[src/rtl/ahb_mtx_rr_arb.sv]
// ahb_mtx_rr_arb
// Round-robin owner selection for one bus-matrix output stage. The granted
// port index and the "nobody granted" flag feed the output-stage mux, whose
// muxed HSEL/HTRANS/HBURST/HMASTLOCK/HREADY come back here.
// Ownership is re-evaluated only on edges where HREADYM=1. A locked sequence
// always keeps the owner.
// Build option: define AHB_ARB_BURST_HOLD_EN to also keep the owner for the
// whole of a fixed-length burst (WRAP/INCR 4, 8, 16). Without it the burst
// state and its beat counter do not exist, and arbitration runs on every
// ready edge outside a lock.
//
// state    | meaning
// ST_ARB   | owner is free to change at the next ready edge
// ST_BURST | fixed-length burst in flight, owner held until the last beat
// ST_LOCK  | locked sequence in flight, owner held while HMASTLOCKM=1
module ahb_mtx_rr_arb #(
  parameter int NUM_PORTS  = 3,
  parameter int BEAT_CNT_W = 4
) (
  input  logic                 HCLK,
  input  logic                 HRESET,
  input  logic [NUM_PORTS-1:0] req_port,
  input  logic                 HREADYM,
  input  logic                 HSELM,
  input  logic [1:0]           HTRANSM,
  input  logic [2:0]           HBURSTM,
  input  logic                 HMASTLOCKM,
  output logic [1:0]           addr_in_port,
  output logic                 no_port,
  output logic                 burst_hold
);

  typedef enum logic [1:0] {
    ST_ARB   = 2'd0,
    ST_BURST = 2'd1,
    ST_LOCK  = 2'd2
  } state_t;

  state_t     state_q;
  logic [1:0] addr_q;
  logic [1:0] last_ptr_q;
  logic       no_port_q;
  logic       burst_hold_q;

  logic       hi_found, lo_found, pick_found;
  logic [1:0] hi_idx, lo_idx, pick_idx;
  logic       lock_take;

  // A lock can only be taken over by a port that actually owns the bus.
  assign lock_take = HMASTLOCKM && !no_port_q;

`ifdef AHB_ARB_BURST_HOLD_EN
  localparam logic [1:0] TR_BUSY   = 2'b01;
  localparam logic [1:0] TR_NONSEQ = 2'b10;
  localparam logic [1:0] TR_SEQ    = 2'b11;

  logic [BEAT_CNT_W-1:0] beat_cnt_q;
  logic [BEAT_CNT_W-1:0] burst_beats;
  logic                  xfer_seq, xfer_busy, burst_start;

  assign xfer_seq  = HSELM && (HTRANSM == TR_SEQ);
  assign xfer_busy = HSELM && (HTRANSM == TR_BUSY);
  // Leaving a lock goes straight to selection, so a NONSEQ seen on that edge
  // cannot pin the old lock owner into a burst.
  assign burst_start = HSELM && (HTRANSM == TR_NONSEQ) && (HBURSTM[2:1] != 2'b00)
                       && (state_q != ST_LOCK);

  // SEQ beats still to come after the NONSEQ of a fixed-length burst.
  always_comb begin
    case (HBURSTM[2:1])
      2'b01:   burst_beats = BEAT_CNT_W'(3);
      2'b10:   burst_beats = BEAT_CNT_W'(7);
      2'b11:   burst_beats = BEAT_CNT_W'(15);
      default: burst_beats = '0;
    endcase
  end
`else
  logic                  unused_xfer;
  logic [BEAT_CNT_W-1:0] unused_beat_cnt;
  assign unused_xfer     = ^{HSELM, HTRANSM, HBURSTM};
  assign unused_beat_cnt = '0;
`endif

  // Round-robin pick: first request above the last winner, else first one
  // at or below it, so the current owner ends up with the lowest priority.
  always_comb begin
    hi_found = 1'b0;
    lo_found = 1'b0;
    hi_idx   = 2'd0;
    lo_idx   = 2'd0;
    for (int i = 0; i < NUM_PORTS; i++) begin
      if (!hi_found && req_port[i] && (i > int'(last_ptr_q))) begin
        hi_found = 1'b1;
        hi_idx   = 2'(i);
      end
    end
    for (int i = 0; i < NUM_PORTS; i++) begin
      if (!lo_found && req_port[i] && (i <= int'(last_ptr_q))) begin
        lo_found = 1'b1;
        lo_idx   = 2'(i);
      end
    end
    pick_found = hi_found || lo_found;
    pick_idx   = hi_found ? hi_idx : lo_idx;
  end

  // Ownership FSM with registered grant outputs; everything holds while HREADYM=0.
  always_ff @(posedge HCLK) begin
    if (HRESET) begin
      state_q      <= ST_ARB;
      addr_q       <= 2'd0;
      no_port_q    <= 1'b1;
      burst_hold_q <= 1'b0;
      last_ptr_q   <= 2'(NUM_PORTS - 1);
`ifdef AHB_ARB_BURST_HOLD_EN
      beat_cnt_q   <= '0;
`endif
    end else if (HREADYM) begin
      if (lock_take) begin
        state_q      <= ST_LOCK;
        burst_hold_q <= 1'b1;
`ifdef AHB_ARB_BURST_HOLD_EN
        beat_cnt_q   <= '0;
`endif
      end
`ifdef AHB_ARB_BURST_HOLD_EN
      else if ((state_q == ST_BURST) && xfer_seq) begin
        beat_cnt_q <= beat_cnt_q - BEAT_CNT_W'(1);
        if (beat_cnt_q == BEAT_CNT_W'(1)) begin
          state_q      <= ST_ARB;
          burst_hold_q <= 1'b0;
        end
      end else if ((state_q == ST_BURST) && xfer_busy) begin
        state_q <= ST_BURST;
      end else if (burst_start) begin
        state_q      <= ST_BURST;
        burst_hold_q <= 1'b1;
        beat_cnt_q   <= burst_beats;
      end
`endif
      else begin
        state_q      <= ST_ARB;
        burst_hold_q <= 1'b0;
`ifdef AHB_ARB_BURST_HOLD_EN
        beat_cnt_q   <= '0;
`endif
        if (pick_found) begin
          addr_q     <= pick_idx;
          last_ptr_q <= pick_idx;
          no_port_q  <= 1'b0;
        end else begin
          no_port_q  <= 1'b1;
        end
      end
    end
  end

  assign addr_in_port = addr_q;
  assign no_port      = no_port_q;
  assign burst_hold   = burst_hold_q;

endmodule

[config.mk]
export PLATFORM = ihp-sg13g2
export DESIGN_NAME = ahb_mtx_rr_arb
export DESIGN_NICKNAME = d
export VERILOG_FILES = /design/src/rtl/ahb_mtx_rr_arb.sv
export SDC_FILE = /design/constraint.sdc
export NUM_CORES = 1
export LEC_CHECK = 0
export ABC_CLOCK_PERIOD_IN_PS = 800
export BUFFER_PORTS_ARGS = -buffer_cell sg13g2_buf_4
export CAP_MARGIN = 15
export CELL_PAD_IN_SITES_DETAIL_PLACEMENT = 1
export CELL_PAD_IN_SITES_GLOBAL_PLACEMENT = 2
export CORE_AREA = 24 24 87 90
export CTS_CLUSTER_SIZE = 6
export DETAILED_ROUTE_END_ITERATION = 12
export DIE_AREA = 0 0 111 114
export PLACE_DENSITY = 0.44
export SKIP_LAST_GASP = 1
export SYNTH_ARGS = -nofsm -noshare
export SYNTH_HDL_FRONTEND = slang
export SYNTH_SLANG_ARGS = --single-unit
[constraint.sdc]
create_clock -name HCLK -period 0.8 [get_ports HCLK]
set_input_delay 0.04 -clock HCLK [delete_from_list [all_inputs] [get_ports HCLK]]
set_output_delay 0.04 -clock HCLK [all_outputs]
set_load 0.02 [all_outputs]
[ihp-sg13g2_excerpts/config.mk]
# Some lines of ihp-sg13g2/config.mk
# The design's config.mk overrides what is set with ?=.
export DONT_USE_CELLS += \
sg13g2_lgcp_1 \
sg13g2_sighold \
sg13g2_slgcp_1 \
sg13g2_dfrbp_2
export MIN_ROUTING_LAYER    ?= Metal2
export MAX_ROUTING_LAYER    ?= Metal5
[ihp-sg13g2_excerpts/tech.lef]
# Some lines of ihp-sg13g2/lef/sg13g2_tech.lef
LAYER Metal1
  TYPE ROUTING ;
  DIRECTION HORIZONTAL ;
  PITCH 0.42 ;
  WIDTH 0.16 ;
END Metal1
LAYER Metal2
  TYPE ROUTING ;
  DIRECTION VERTICAL ;
  PITCH 0.48 ;
  WIDTH 0.20 ;
END Metal2
LAYER Metal3
  TYPE ROUTING ;
  DIRECTION HORIZONTAL ;
  PITCH 0.42 ;
  WIDTH 0.20 ;
END Metal3
LAYER Metal4
  TYPE ROUTING ;
  DIRECTION VERTICAL ;
  PITCH 0.48 ;
  WIDTH 0.20 ;
END Metal4
LAYER Metal5
  TYPE ROUTING ;
  DIRECTION HORIZONTAL ;
  PITCH 0.42 ;
  WIDTH 0.20 ;
END Metal5
# Some lines of ihp-sg13g2/lef/sg13g2_stdcell.lef
SITE CoreSite
  CLASS CORE ;
  SIZE 0.48 BY 3.78 ;
END CoreSite
[ihp-sg13g2_excerpts/setRC.tcl]
# Some lines of ihp-sg13g2/setRC.tcl
# Resistance in kohm and capacitance in pF, per um of wire. Final timing uses extracted values instead.
set_layer_rc -layer Metal2 -resistance 2.53519E-03 -capacitance 1.69121E-04
set_layer_rc -layer Metal3 -resistance 1.54329E-03 -capacitance 1.82832E-04
set_layer_rc -layer Metal4 -resistance 6.31424E-04 -capacitance 1.66454E-04
set_layer_rc -layer Metal5 -resistance 6.84051E-04 -capacitance 8.57431E-05
set_wire_rc -signal -resistance 2.07259E-03 -capacitance 1.73072E-04
set_wire_rc -clock -resistance 2.48603E-03 -capacitance 1.44812E-04
[ihp-sg13g2_excerpts/cells.lib]
/* Parts of the Liberty data used for synthesis and timing (excerpt, values as in the source).
   Cells: for some kinds of gate, the type with the most total area after synthesis (run 1). Some
   cells of the worst setup path after layout (run 1) are included. Delay tables are given for some
   arcs of that path, cut to the rows and columns near its slews and loads. Further tables are
   examples, with their first few index points only. Other cells, attributes and tables are omitted.
   */
/* ihp-sg13g2/lib/sg13g2_stdcell_typ_1p20V_25C.lib */
library (sg13g2_stdcell_typ_1p20V_25C) {
  delay_model : table_lookup;
  capacitive_load_unit (1,pf);
  leakage_power_unit : "1pW";
  time_unit : "1ns";
  voltage_unit : "1V";
  nom_temperature : 25;
  nom_voltage : 1.2;
  operating_conditions (sg13g2_stdcell_typ_1p20V_25C) {
    process : 1;
    temperature : 25;
    voltage : 1.2;
  }
  lu_table_template (TIMING_DELAY_7x7ds1) {
    variable_1 : input_net_transition;
    variable_2 : total_output_net_capacitance;
  }
  power_lut_template (passive_POWER_7x1ds1) {
    variable_1 : input_transition_time;
  }
  cell (sg13g2_a21oi_1) {
    area : 9.072;
    cell_leakage_power : 114.477;
    pin (Y) {
      direction : "output";
      function : "!((A1*A2)+B1)";
      timing () {
        related_pin : "A1";
        timing_sense : negative_unate;
        timing_type : combinational;
        cell_rise (TIMING_DELAY_7x7ds1) {
          index_1 ("0.0186, 0.0966, 0.174, 0.3294");
          index_2 ("0.001, 0.0234, 0.039");
          values ( \
            "0.0469102, 0.178703, 0.268736", \
            "0.0726478, 0.211162, 0.301619", \
            "0.0867366, 0.238452, 0.33006", \
            "0.104241, 0.286579, 0.384197" \
          );
        }
      }
    }
    pin (A1) {
      direction : "input";
      capacitance : 0.00301392;
    }
    pin (A2) {
      direction : "input";
      capacitance : 0.00304949;
    }
    pin (B1) {
      direction : "input";
      capacitance : 0.00287829;
    }
  }
  cell (sg13g2_and2_2) {
    area : 10.8864;
    pin (X) {
      direction : "output";
      function : "(A*B)";
      timing () {
        related_pin : "A";
        timing_sense : positive_unate;
        timing_type : combinational;
        cell_rise (TIMING_DELAY_7x7ds1) {
          index_1 ("0.0186, 0.0966");
          index_2 ("0.001, 0.0468");
          values ( \
            "0.0820807, 0.159907", \
            "0.118442, 0.19711" \
          );
        }
      }
    }
    pin (A) {
      direction : "input";
      capacitance : 0.00253864;
    }
    pin (B) {
      direction : "input";
      capacitance : 0.00255322;
    }
  }
  cell (sg13g2_dfrbpq_1) {
    area : 48.9888;
    cell_leakage_power : 510.516;
    pin (Q) {
      direction : "output";
      function : "IQ";
      timing () {
        related_pin : "CLK";
        timing_sense : non_unate;
        timing_type : rising_edge;
        cell_rise (TIMING_DELAY_7x7ds1) {
          index_1 ("0.0186, 0.0966");
          index_2 ("0.001, 0.0234");
          values ( \
            "0.156312, 0.221556", \
            "0.193883, 0.259702" \
          );
        }
      }
    }
    pin (CLK) {
      direction : "input";
      capacitance : 0.00276968;
      internal_power () {
        rise_power (passive_POWER_7x1ds1) {
          index_1 ("0.0186, 0.0966");
          values ( \
            "0.0110468, 0.0106605" \
          );
        }
      }
    }
    pin (D) {
      direction : "input";
      capacitance : 0.00141962;
    }
    pin (RESET_B) {
      direction : "input";
      capacitance : 0.00508666;
    }
    ff (IQ,IQN) {
      clear : "RESET_B'";
      clocked_on : "CLK";
      next_state : "D";
    }
  }
  cell (sg13g2_nand2b_1) {
    area : 9.072;
    cell_leakage_power : 128.618;
    pin (Y) {
      direction : "output";
      function : "!(!A_N*B)";
      timing () {
        related_pin : "A_N";
        timing_sense : positive_unate;
        timing_type : combinational;
        cell_rise (TIMING_DELAY_7x7ds1) {
          index_1 ("0.0186, 0.0966");
          index_2 ("0.001, 0.0234, 0.039");
          values ( \
            "0.0520899, 0.117563, 0.161084", \
            "0.0854411, 0.151485, 0.195193" \
          );
        }
      }
    }
    pin (A_N) {
      direction : "input";
      capacitance : 0.00224218;
    }
    pin (B) {
      direction : "input";
      capacitance : 0.00302537;
    }
  }
  cell (sg13g2_o21ai_1) {
    area : 9.072;
    cell_leakage_power : 126.64;
    pin (Y) {
      direction : "output";
      function : "!((A1+A2)*B1)";
    }
    pin (A1) {
      direction : "input";
      capacitance : 0.00337155;
    }
    pin (A2) {
      direction : "input";
      capacitance : 0.0033406;
    }
    pin (B1) {
      direction : "input";
      capacitance : 0.00320963;
    }
  }
  cell (sg13g2_or3_1) {
    area : 12.7008;
    cell_leakage_power : 121.923;
    pin (X) {
      direction : "output";
      function : "(A+B+C)";
    }
    pin (A) {
      direction : "input";
      capacitance : 0.00259423;
    }
    pin (B) {
      direction : "input";
      capacitance : 0.00252763;
    }
    pin (C) {
      direction : "input";
      capacitance : 0.00240308;
    }
  }
}
-- Word level (Yosys, flattened, before mapping)
Cells that the tools add are included.
- RAM bits: 0
- bits of input ports: 13
- memories: 0
- register bits: 6
- latch bits: 0
- bits in read-only memories: 0
- output and inout port bits: 4
- word-level logic and storage cells: 36
- $add $sub $neg: 0
- equality and inequality tests: 0
- multiply operators: 0
- shift operators: 0
- bitwise gates (word level): 1
- muxes and demuxes: 12
- div/mod/pow operators: 0
- reduce and logical (&&, ||, !) cells: 15
- order comparisons: 4
- operator list (cell ; number):
    1-bit two-way mux ; 9
    1-bit logical AND ; 8
    2-bit two-way mux ; 3
    1-bit logical NOT ; 4
    3-bit AND reduction ; 1
    1-bit by 2-bit greater-than comparator with 1-bit output (first input constant) ; 1
    2-bit greater-than comparator (first input constant) ; 1
    1-bit by 2-bit <= comparator with 1-bit output (first input constant) ; 1
    2-bit <= comparator (first input constant) ; 1
    2-bit AND reduction ; 1
    1-bit logical OR ; 1
    1-bit NOT ; 1

-- Longest topological paths before layout
Gate-level depths: netlist (run 1).
- word-level depth: 11
- gate-level depth with buffers: 4
- mapped depth without buffers: 4

-- Worst setup path after synthesis (run 1)
OpenSTA, ideal clock, no wires.
- path kind: register to register
- start: register no_port_q, in the netlist no_port
- end: register addr_q[1], in the netlist addr_in_port[1]
- data arrival time: 0.633 ns
- data required time: 0.677 ns
- stages on the path, launching flop included: 5
- path buffers: 0
- slack: 0.044 ns
- library setup time: 0.123 ns
- clock period less this slack: 0.756 ns
- cell sequence: dfrbpq_1 > nand2b_1 > and2_2 > nand4_1 > a21oi_1
- longest elaborated chain between the ends: 4
- ends and longest elaborated chain (item ; line ; text):
    from (decl) ; 42 ; logic no_port_q;
    from (signal assigned) ; 112 ; no_port_q <= 1'b1;
    from (signal assigned) ; 150 ; no_port_q <= 1'b0;
    from (signal assigned) ; 152 ; no_port_q <= 1'b1;
    1-bit logical NOT ; 50 ; assign lock_take = HMASTLOCKM && !no_port_q;
    1-bit logical AND ; 50 ;
    1-bit NOT (no source line) ; - ;
    3-bit AND reduction (no source line) ; - ;
    to (signal assigned) ; 148 ; addr_q <= pick_idx;
    to (decl) ; 40 ; logic [1:0] addr_q;
Every way passes these cells.
A chain may end at the register's enable or synchronous reset.

-- Worst setup path after layout (run 1)
Ends and elaborated chain as after synthesis.

-- Cells and area after synthesis (run 1), for the excerpt's cell types
- instances and area (cell type ; number ; area (µm²)):
    dfrbpq_1 ; 5 ; 244.9
    a21oi_1 ; 3 ; 27.2
    nand2b_1 ; 3 ; 27.2
    o21ai_1 ; 3 ; 27.2
    or3_1 ; 1 ; 12.7
    and2_2 ; 1 ; 10.9
    types not in the excerpt (9) ; 12 ; 99.8
    total ; 28 ; 450.0

-- Worst setup path after layout (run 1), arc by arc
With extracted wires. A load is pins plus wire; the timer also models wire resistance, so a delay can differ from the table's value at that load.
- path kind: register to register
- clock arrival at the launching flip-flop: 0.1418 ns
- arc by arc (cell type ; pins ; edge in and out ; wire delay to the input (ns) ; slew at the input (ns) ; load capacitance (pF) ; arc delay (ns) ; arrival at the output (ns)):
    dfrbpq_1 ; CLK to Q ; rise to rise ; 0.0000 ; 0.0389 ; 0.0063 ; 0.1817 ; 0.3235
    nand2b_1 ; A_N to Y ; rise to rise ; 0.0001 ; 0.0363 ; 0.0082 ; 0.0808 ; 0.4044
    and2_2 ; A to X ; rise to rise ; 0.0001 ; 0.0456 ; 0.0120 ; 0.1134 ; 0.5179
    nand4_1 ; A to Y ; rise to fall ; 0.0001 ; 0.0422 ; 0.0102 ; 0.1393 ; 0.6573
    a21oi_1 ; A1 to Y ; fall to rise ; 0.0001 ; 0.1436 ; 0.0032 ; 0.0954 ; 0.7528
- data arrival time: 0.7528 ns
- data required time: 0.8197 ns
- slack: 0.0669 ns

==> key figures, run 1 <==
Yosys
  – Synthesized area: 450 um^2
  – Synth Warn #: 1
  – Cells after Synth: 28
  – Main flop type after synthesis: dfrbpq_1
  – Synth Register Bits: 5
  – Syn avg cell area: between 15 and 20 um^2
  – Distinct cells, synth: 15
  – Sequential area share after synthesis: 54.4%

Global route
  – First-pass GRT wire length: approximately 1.7 mm
  – Grt total ovfl: 0
  – Global Route Usage Sum: 1.43%
  – Initial antenna violation count: 0
  – Pin count of the biggest net entering global routing: 6
  – Vias in the first global route: 271

Power and ir drop
  – Seq pwr share: 61.3%
  – Total power: about 0.00058 W
  – Gate power share: a little over an eighth
  – Internal power: 0.000468 W
  – Sw Share: 18.9%
  – Max VDD drop: about 7400 uV
  – Sw power: 0.000109 W
  – Lkg Pwr: 194 nW
  – Clk pwr share: 25.2%
  – Pwr per Cell Area: 858 nW/um^2

Hold path
  – WHS Path Cells: 2
  – Worst hold path type: input port to flop

Setup path
  – CP Capture Type: flop
  – Slowest CP cell: dfrbpq_1
  – Max FO, Critical Path: 3
  – CP bufs+invs: 0
  – Crit start category: flop
  – Worst path max stage delay: between 150 and 200 ps
  – Reg2reg path depth: 4
  – Crit path cell chain: nand2b_1 -> and2_2 -> nand4_1 -> a21oi_1
  – Critical path class: flop to flop
  – Worst path top cell family by delay: simple AND/OR/NAND/NOR gates
  – Worst Path Required: 820 ps
  – Crit. path cell count: 4
  – Crit path arrival time: around 750 ps

CTS
  – Clock transition at path regs: roughly 40 ps
  – Clock network latency to the later pin of the worst-skew pair: 140 ps
  – Inserted Clock Buffers: 3
  – Clock root buffer: buf_2
  – CTS tree: built
  – Clk buf depth: 2
  – # clock sinks: 5
  – # H-tree levels: 1

Cells and area
  – Register Area: ~240 um^2
  – Antenna cells: 0
  – Fin util: ~18%
  – Cell area after layout: approximately 670 um^2
  – Fill count: between 300 and 400
  – Fin cells: 48
  – Fraction of layout cells with a size suffix above 1: 31.3%
  – Area occupied by multi-input gates: around 190 um^2
  – Area growth from synthesis to layout: 49.6%
  – Nets@finish: 62

Route
  – Routed WL: 1.15 mm
  – DR vias/cell: 4.69
  – Antenna-violating nets left: 0
  – First drt pass iteration count: 2
  – Routed vias: 225
  – 1st-iter DRT viols: 34
  – Number of remaining DRC errors: 0
  – Avg WL per Cell: 23.9 um

STA
  – Tcrit/Tclk final: slightly above 90%
  – Pins over their fanout limit: 0
  – Final hold violations: 0
  – Fmax: 1.36 GHz
  – Slew Limit Fails: 0
  – Slew Limit Headroom: 93.0%
  – Post-route setup TNS: 0 ps
  – Slew @ Worst Pin: 175 ps
  – Minimum clock period: 733 ps
  – RSZ-0062 raised after global routing: no
  – Setup Viol. Count Final: 0
  – Setup Skew: 0.586 ps

Die
  – Core Rows: 16
  – N_taps: 0
  – Core footprint: about 3800 um^2
  – Initial Util: 11.8%
  – I/O pins: 17
  – Chip height: about 110 um
  – Chip Width: 111 um
  – DIE AREA: 12,700 um^2

Outcome
  – Status: finished, final reports clean

Placement
  – RePlAce Congestion: 0.483
  – Post-DP Area: 631 um^2
  – Placed insts: 43
  – DP Wirelength: 950 um
  – I/O Buffers: 10

Job
  – MaxCap Viol Count: 0
==> power by group through the flow <==
stage	Sequential, W	Clock, W	Combinational [W]
floorplan	0.000362	0	0.0000301
global placement	0.000359	0	0.0000767
detailed placement	0.000358	0	0.0000772
CTS	0.000354	0.000156	0.0000778
global route	0.000355	0.000168	0.0000854
finish	0.000354	0.000145	0.0000777
==> per-stage QoR <==
stage | setup WS (ps) | hold WS, ps
6_report | 66.9 | 40.0
2_1_floorplan | 43.9 | 92.7
5_1_grt | 0.211 | 37.9
3_3_place_gp | 55.2 | 196
3_5_place_dp | 47.5 | 196
4_1_cts | 26.0 | 37.3
==> worst reg2reg max path, stage delays in order (launching register included) <==
cell	delay, ps
dfrbpq_1	180
nand2b_1	80
and2_2	110
nand4_1	140
a21oi_1	100
==> what timing repair did <==
action | CTS | global route
hold buffers | 0 | 0
gates resized for setup | 0 | 1
setup buffers | 0 | 1
setup endpoints to repair | 0 | 3
==> cells in the mapped netlist, types with 2 or more instances <==
cell / n / share of area [%]
dfrbpq_1: 5 / 54
a21oi_1: 3 / 6.0
nand2_1: 3 / 4.8
nand2b_1: 3 / 6.0
o21ai_1: 3 / 6.0
nand3_1: 2 / 4.0
==> logic make-up after synthesis <==
group | after synthesis | synth area share, %
buffers and inverters | 1 | 1.61
flip-flops | 5 | 54.4
other | 1 | 1.61
AND/OR/NAND/NOR | 15 | 30.2
AO/OA/AOI/OAI | 6 | 12.1
==> flip-flops by register name, summed over array words and instances (netlist names) <==
name and cells:
last_ptr_q 1, burst_hold 1, no_port 1, addr_in_port 2
==> worst paths after layout <==
kind	startpoint	to	slack [ps]
hold reg to reg	addr_in_port[1]$_SDFFE_PP0P_	addr_in_port[1]$_SDFFE_PP0P_	300
hold / removal	HRESET	addr_in_port[0]$_SDFFE_PP0P_	40
setup reg to reg	no_port$_SDFFE_PP1P_	addr_in_port[1]$_SDFFE_PP0P_	70
setup / recovery	no_port$_SDFFE_PP1P_	addr_in_port[1]$_SDFFE_PP0P_	70
==> cell usage in the layout (no fill, tap or decap) <==
| master | netlist | routed |
|---|---|---|
| dfrbpq_1 | 5 | 5 |
| nand2_1 | 3 | 3 |
| tiehi | 1 | 5 |
| and2_2 | 1 | 1 |
| o21ai_1 | 3 | 3 |
| buf_2 | 0 | 4 |
| inv_1 | 0 | 1 |
| nand3_1 | 2 | 2 |
| nand4_1 | 1 | 1 |
| buf_1 | 1 | 2 |
| buf_4 | 0 | 10 |
| nand2b_1 | 3 | 3 |
| nor2b_1 | 1 | 1 |
| or3_1 | 1 | 1 |
| nor2_1 | 1 | 1 |
| a21oi_1 | 3 | 3 |
| or2_1 | 1 | 1 |
| nor3_1 | 1 | 1 |
==> routing by layer <==
layer | vias to the layer above | GRT usage [%] | wire length [um]
Metal5 | - | 0 | 0
Metal4 | 0 | 0 | 0
Metal3 | 0 | 2.39 | 535
Metal2 | 92 | 3.47 | 610
Metal1 | 133 | - | -
==> area by class of cell <==
type                       instances  area share, %
sequential                         5           36.4
clock inverter                     1          0.809
tie                                5           5.39
multi-input combinational         21           28.3
clock buffer                       3           4.04
timing repair buffer              13           25.1
(Power assumes the default switching activity.)
==> inputs of run 2 (changes only) <==
- GPL_TIMING_DRIVEN: default -> 0
==> run 2 against run 1 <==
Global-route usage stayed put. Cell count is 6.3% higher. Largest power group unchanged. Sequential share of layout area fell by 1.7 points. Clock skew hardly changed.
==> key figures, run 2 (synthesis gave the netlist of run 1 again) <==
Global route
  – Initial antenna violation count: 0
  – Global Route Usage Sum: 1.43%
  – Grt total ovfl: 0
  – First-pass GRT wire length: 1.71 mm
  – Vias in the first global route: 269
  – Pin count of the biggest net entering global routing: 6

Power and ir drop
  – Total power: 0.000586 W
  – Max VDD drop: between 4000 and 5000 uV
  – Lkg Pwr: 192 nW
  – Pwr per Cell Area: 824 nW/um^2

Outcome
  – Status: finished, final reports clean

Cells and area
  – Nets@finish: 65
  – Antenna cells: 0
  – Fin cells: between 50 and 60
  – Area growth from synthesis to layout: 58.1%
  – Commonest cells after routing, fill and taps aside: buf_4 (11), buf_1 (5), tiehi (5)
  – Fin util: 18.7%
  – Flip-flop count of the largest register after layout: 2
  – Fraction of layout cells with a size suffix above 1: 35.3%
  – Fill count: between 300 and 400
  – Most common cell after layout, fill and taps aside: buf_4
  – Cell area after layout: 711 um^2

Setup path
  – Max FO, Critical Path: 4
  – Worst path max stage delay: between 150 and 200 ps
  – R2r startpoint: no_port$_SDFFE_PP1P_
  – CP Capture Type: flop
  – Crit path cell chain: nand2b_1 -> and2_2 -> nand4_1 -> buf_1 -> nand2_1
  – Worst Path Required: 830 ps
  – Crit start category: flop
  – Critical path class: flop to flop
  – Crit path arrival time: between 800 and 900 ps
  – Worst path top cell family by delay: simple AND/OR/NAND/NOR gates
  – CP Launch Point: no_port$_SDFFE_PP1P_
  – CP bufs+invs: 1
  – Slowest CP cell: dfrbpq_2

Route
  – Routed vias: 263
  – First drt pass iteration count: 2
  – Avg WL per Cell: roughly 22 um
  – Routed WL: 1.14 mm
  – DR vias/cell: 5.16
  – 1st-iter DRT viols: 24
  – Number of remaining DRC errors: 0
  – Antenna-violating nets left: 0

STA
  – RSZ-0062 raised after global routing: yes
  – Pins over their fanout limit: 0
  – Slew Limit Headroom: 93.9%
  – Tcrit/Tclk final: 98.1%
  – Slew Limit Fails: 0
  – Slew @ Worst Pin: 152 ps
  – Setup Skew: 0.324 ps
  – Setup Viol. Count Final: 0
  – Minimum clock period: 784 ps
  – Final hold violations: 0
  – Fmax: 1.27 GHz

CTS
  – Inserted Clock Buffers: 3
  – Hold buffer count at cts: 0
  – # clock sinks: 5
  – CTS tree: built
  – Clock transition at path regs: 40 ps
  – # H-tree levels: 1
  – Clock root buffer: buf_2
  – Clock network latency to the later pin of the worst-skew pair: 140 ps
  – Clk buf depth: 2

Die
  – Core Rows: 16
  – I/O pins: 17
  – N_taps: 0
  – Core footprint: 3800 um^2
  – Chip height: 114 um
  – DIE AREA: ~13,000 um^2
  – Chip Width: 111 um
  – Initial Util: 11.8%

Placement
  – Post-DP Area: 624 um^2
  – I/O Buffers: 10
  – RePlAce Congestion: roughly 0.48
  – Placed insts: 42

Job
  – MaxCap Viol Count: 0

Hold path
  – Worst hold path type: input port to flop
  – HP Start: HRESET
==> run 2: changes by cell type in the layout (fill, tap and decap cells not counted), sizes merged <==
cell,change
buf,+3
==> run 2: what timing repair did <==
action	in CTS	in global routing
setup buffers	0	5
pin swaps	1	3
gates cloned	0	0
resized for setup	0	3
setup endpoints to repair	1	4
==> run 2: worst paths after layout <==
check             slack [ps]  cells past startpoint                      endpoint
setup reg to reg          20                      5    last_ptr_q[1]$_SDFFE_PP1P_
hold / removal            30                      2  addr_in_port[0]$_SDFFE_PP0P_
hold reg to reg          310                      2       burst_hold$_SDFFE_PP0P_
setup / recovery          20                      5    last_ptr_q[1]$_SDFFE_PP1P_
==> run 2: area by class of cell <==
class | count | area [um^2] | area share, %
repair buffers | 15 | 189 | 26.5
tie cells | 5 | 36.3 | 5.10
multi-input cells | 21 | 200 | 28.1
flip-flops and latches | 5 | 247 | 34.7
clock buffers | 3 | 27.2 | 3.83
clock inverters | 1 | 5.44 | 0.765
plain buffers | 1 | 7.26 | 1.02
==> run 2: metal layers <==
layer	GRT usage [%]	routed length [um]	vias up
Metal1	-	-	139
Metal2	3.20	537	124
Metal3	2.59	598	0
Metal4	0	0	0
Metal5	0	0	-
==> run 2: metrics by stage <==
step           setup WS (ps)  TNS [ps]  hold WS, ps
2_1_floorplan           43.9         0         92.7
3_3_place_gp            8.24         0          195
3_5_place_dp            9.41         0          191
4_1_cts                 10.3         0         32.4
5_1_grt                -51.4      -103         31.9
6_report                15.6         0         34.5
==> run 2: where the power goes <==
| group | internal [W] | switching, W |
|---|---|---|
| clock network | 0.0000773 | 0.0000674 |
| logic | 0.0000469 | 0.0000374 |
| registers | 0.000349 | 0.00000721 |
==> inputs of run 3 (changes only) <==
==> constraint.sdc (replaced) <==
create_clock -name HCLK -period 0.8 [get_ports HCLK]
set_input_delay 0 -clock HCLK [delete_from_list [all_inputs] [get_ports HCLK]]
set_output_delay 0 -clock HCLK [all_outputs]
set_load 0.02 [all_outputs]
==> run 3 against run 2 <==
Sequential cell count did not move. Clock-buffer cell count did not move. Power rose by 0.52%. Final area rose by 2.3%. Combinational power rose by 3.6%. Sequential power barely moved. First-iteration DRC count fell by 29%.
==> key figures, run 3 (synthesis gave the netlist of run 1 again) <==
Outcome
  – Status: finished, final reports clean

Global route
  – Grt total ovfl: 0
  – Global Route Usage Sum: 1.44%
  – Vias in the first global route: between 200 and 300
  – Initial antenna violation count: 0
  – Pin count of the biggest net entering global routing: 6
  – First-pass GRT wire length: about 1.7 mm

Die
  – DIE AREA: 12,700 um^2
  – Core Rows: 16
  – Initial Util: 11.8%
  – Chip Width: 111 um
  – Core footprint: 3800 um^2
  – Chip height: 114 um
  – N_taps: 0
  – I/O pins: 17

CTS
  – Inserted Clock Buffers: 3
  – Clock transition at path regs: 40 ps
  – Clock network latency to the later pin of the worst-skew pair: 140 ps
  – Clk buf depth: 2
  – # H-tree levels: 1
  – Clock root buffer: buf_2
  – # clock sinks: 5
  – CTS tree: built

STA
  – Setup Skew: around 0.32 ps
  – Fmax: 1.26 GHz
  – Tcrit/Tclk final: 98.8%
  – Final hold violations: 0
  – Hold slack: 38.3 ps
  – RSZ-0062 raised after global routing: yes
  – Minimum clock period: 791 ps
  – Slew Limit Headroom: 93.7%
  – Final worst setup slack: 9.27 ps
  – Post-route setup TNS: 0 ps
  – Slew @ Worst Pin: 158 ps
  – Pins over their fanout limit: 0
  – Slew Limit Fails: 0
  – Setup Viol. Count Final: 0

Setup path
  – CP bufs+invs: 1
  – Reg2reg setup slack: 9 ps
  – Worst path top cell family by delay: simple AND/OR/NAND/NOR gates
  – Slowest CP cell: dfrbpq_2
  – CP Capture Type: flop
  – Max FO, Critical Path: 4
  – Worst path max stage delay: 190 ps
  – Worst Path Required: 830 ps
  – Crit path cell chain: nand2b_1 -> and2_2 -> nand4_1 -> buf_1 -> nand2_1
  – Critical path class: flop to flop
  – Crit start category: flop
  – Crit path arrival time: between 800 and 900 ps

Cells and area
  – Antenna cells: 0
  – Fraction of layout cells with a size suffix above 1: 34.6%
  – Cell area after layout: 728 um^2
  – Commonest cells after routing, fill and taps aside: buf_4 (11), buf_1 (5), tiehi (5)
  – Most common cell after layout, fill and taps aside: buf_4
  – Area growth from synthesis to layout: 61.7%
  – Nets@finish: 66
  – Flip-flop count of the largest register after layout: 2

Job
  – MaxCap Viol Count: 0

Power and ir drop
  – Pwr per Cell Area: approximately 800 nW/um^2
  – Lkg Pwr: approximately 190 nW
  – Max VDD drop: 4680 uV

Route
  – DR vias/cell: 5.13
  – 1st-iter DRT viols: 17
  – Metal3 wire length: ~610 um
  – Avg WL per Cell: 21.7 um
  – Wire length on Metal4: 0 um
  – Routed WL: 1.13 mm
  – Top sig layer: Metal3
  – Number of remaining DRC errors: 0
  – Routed vias: approximately 270
  – Antenna-violating nets left: 0
  – Metal2 wire length: 518 um
  – First drt pass iteration count: 2

Hold path
  – Worst hold path type: input port to flop

Placement
  – Pre-CTS WS: approximately 9.4 ps
  – Post-DP Area: 624 um^2
  – I/O Buffers: 10
  – RePlAce Congestion: around 0.48
[run 3: final timing paths]
path | from | end | cells after the start
setup / recovery | no_port$_SDFFE_PP1P_ | last_ptr_q[1]$_SDFFE_PP1P_ | 5
hold reg to reg | burst_hold$_SDFFE_PP0P_ | burst_hold$_SDFFE_PP0P_ | 2
hold / removal | HREADYM | burst_hold$_SDFFE_PP0P_ | 3
setup reg to reg | no_port$_SDFFE_PP1P_ | last_ptr_q[1]$_SDFFE_PP1P_ | 5
[run 3: layout make-up]
class / count / area, um^2
fillers: 304 / 3080
flip-flops and latches: 5 / 247
repair buffers: 16 / 205
multi-input cells: 21 / 200
tie cells: 5 / 36.3
clock buffers: 3 / 27.2
plain buffers: 1 / 7.26
clock inverters: 1 / 5.44
[run 3: worst min-delay path: stages]
cell and delay, ps:
buf_4 60, nor2_1 50, nor3_1 40
[run 3: per-layer routing]
metal   track usage, %  up-vias
Metal4               0        0
Metal2            3.20      126
Metal1               -      141
Metal3            2.61        0
Metal5               0        -
[run 3: power breakdown]
group / internal (W) / total, W / switching [W]
logic: 0.0000494 / 0.0000873 / 0.0000379
registers: 0.000349 / 0.000357 / 0.00000722
clock network: 0.0000773 / 0.000145 / 0.0000673
total: 0.000476 / 0.000589 / 0.000112
[run 3: what timing repair did]
action                                  CTS  global route
resized for setup                         0             3
pin swaps                                 1             3
hold buffers                              1             0
endpoints found under the hold margin     2             0
endpoints found under the setup margin    1             4
setup buffers                             0             5
[run 3: stage by stage]
step	cells	total power (W)	utilization, %
6_report	52	0.000589	19.1
5_1_grt	52	0.000625	19.1
4_1_cts	47	0.000585	17.7
3_5_place_dp	42	0.000432	16.4
3_3_place_gp	42	0.000434	16.4
2_1_floorplan	32	0.000392	-
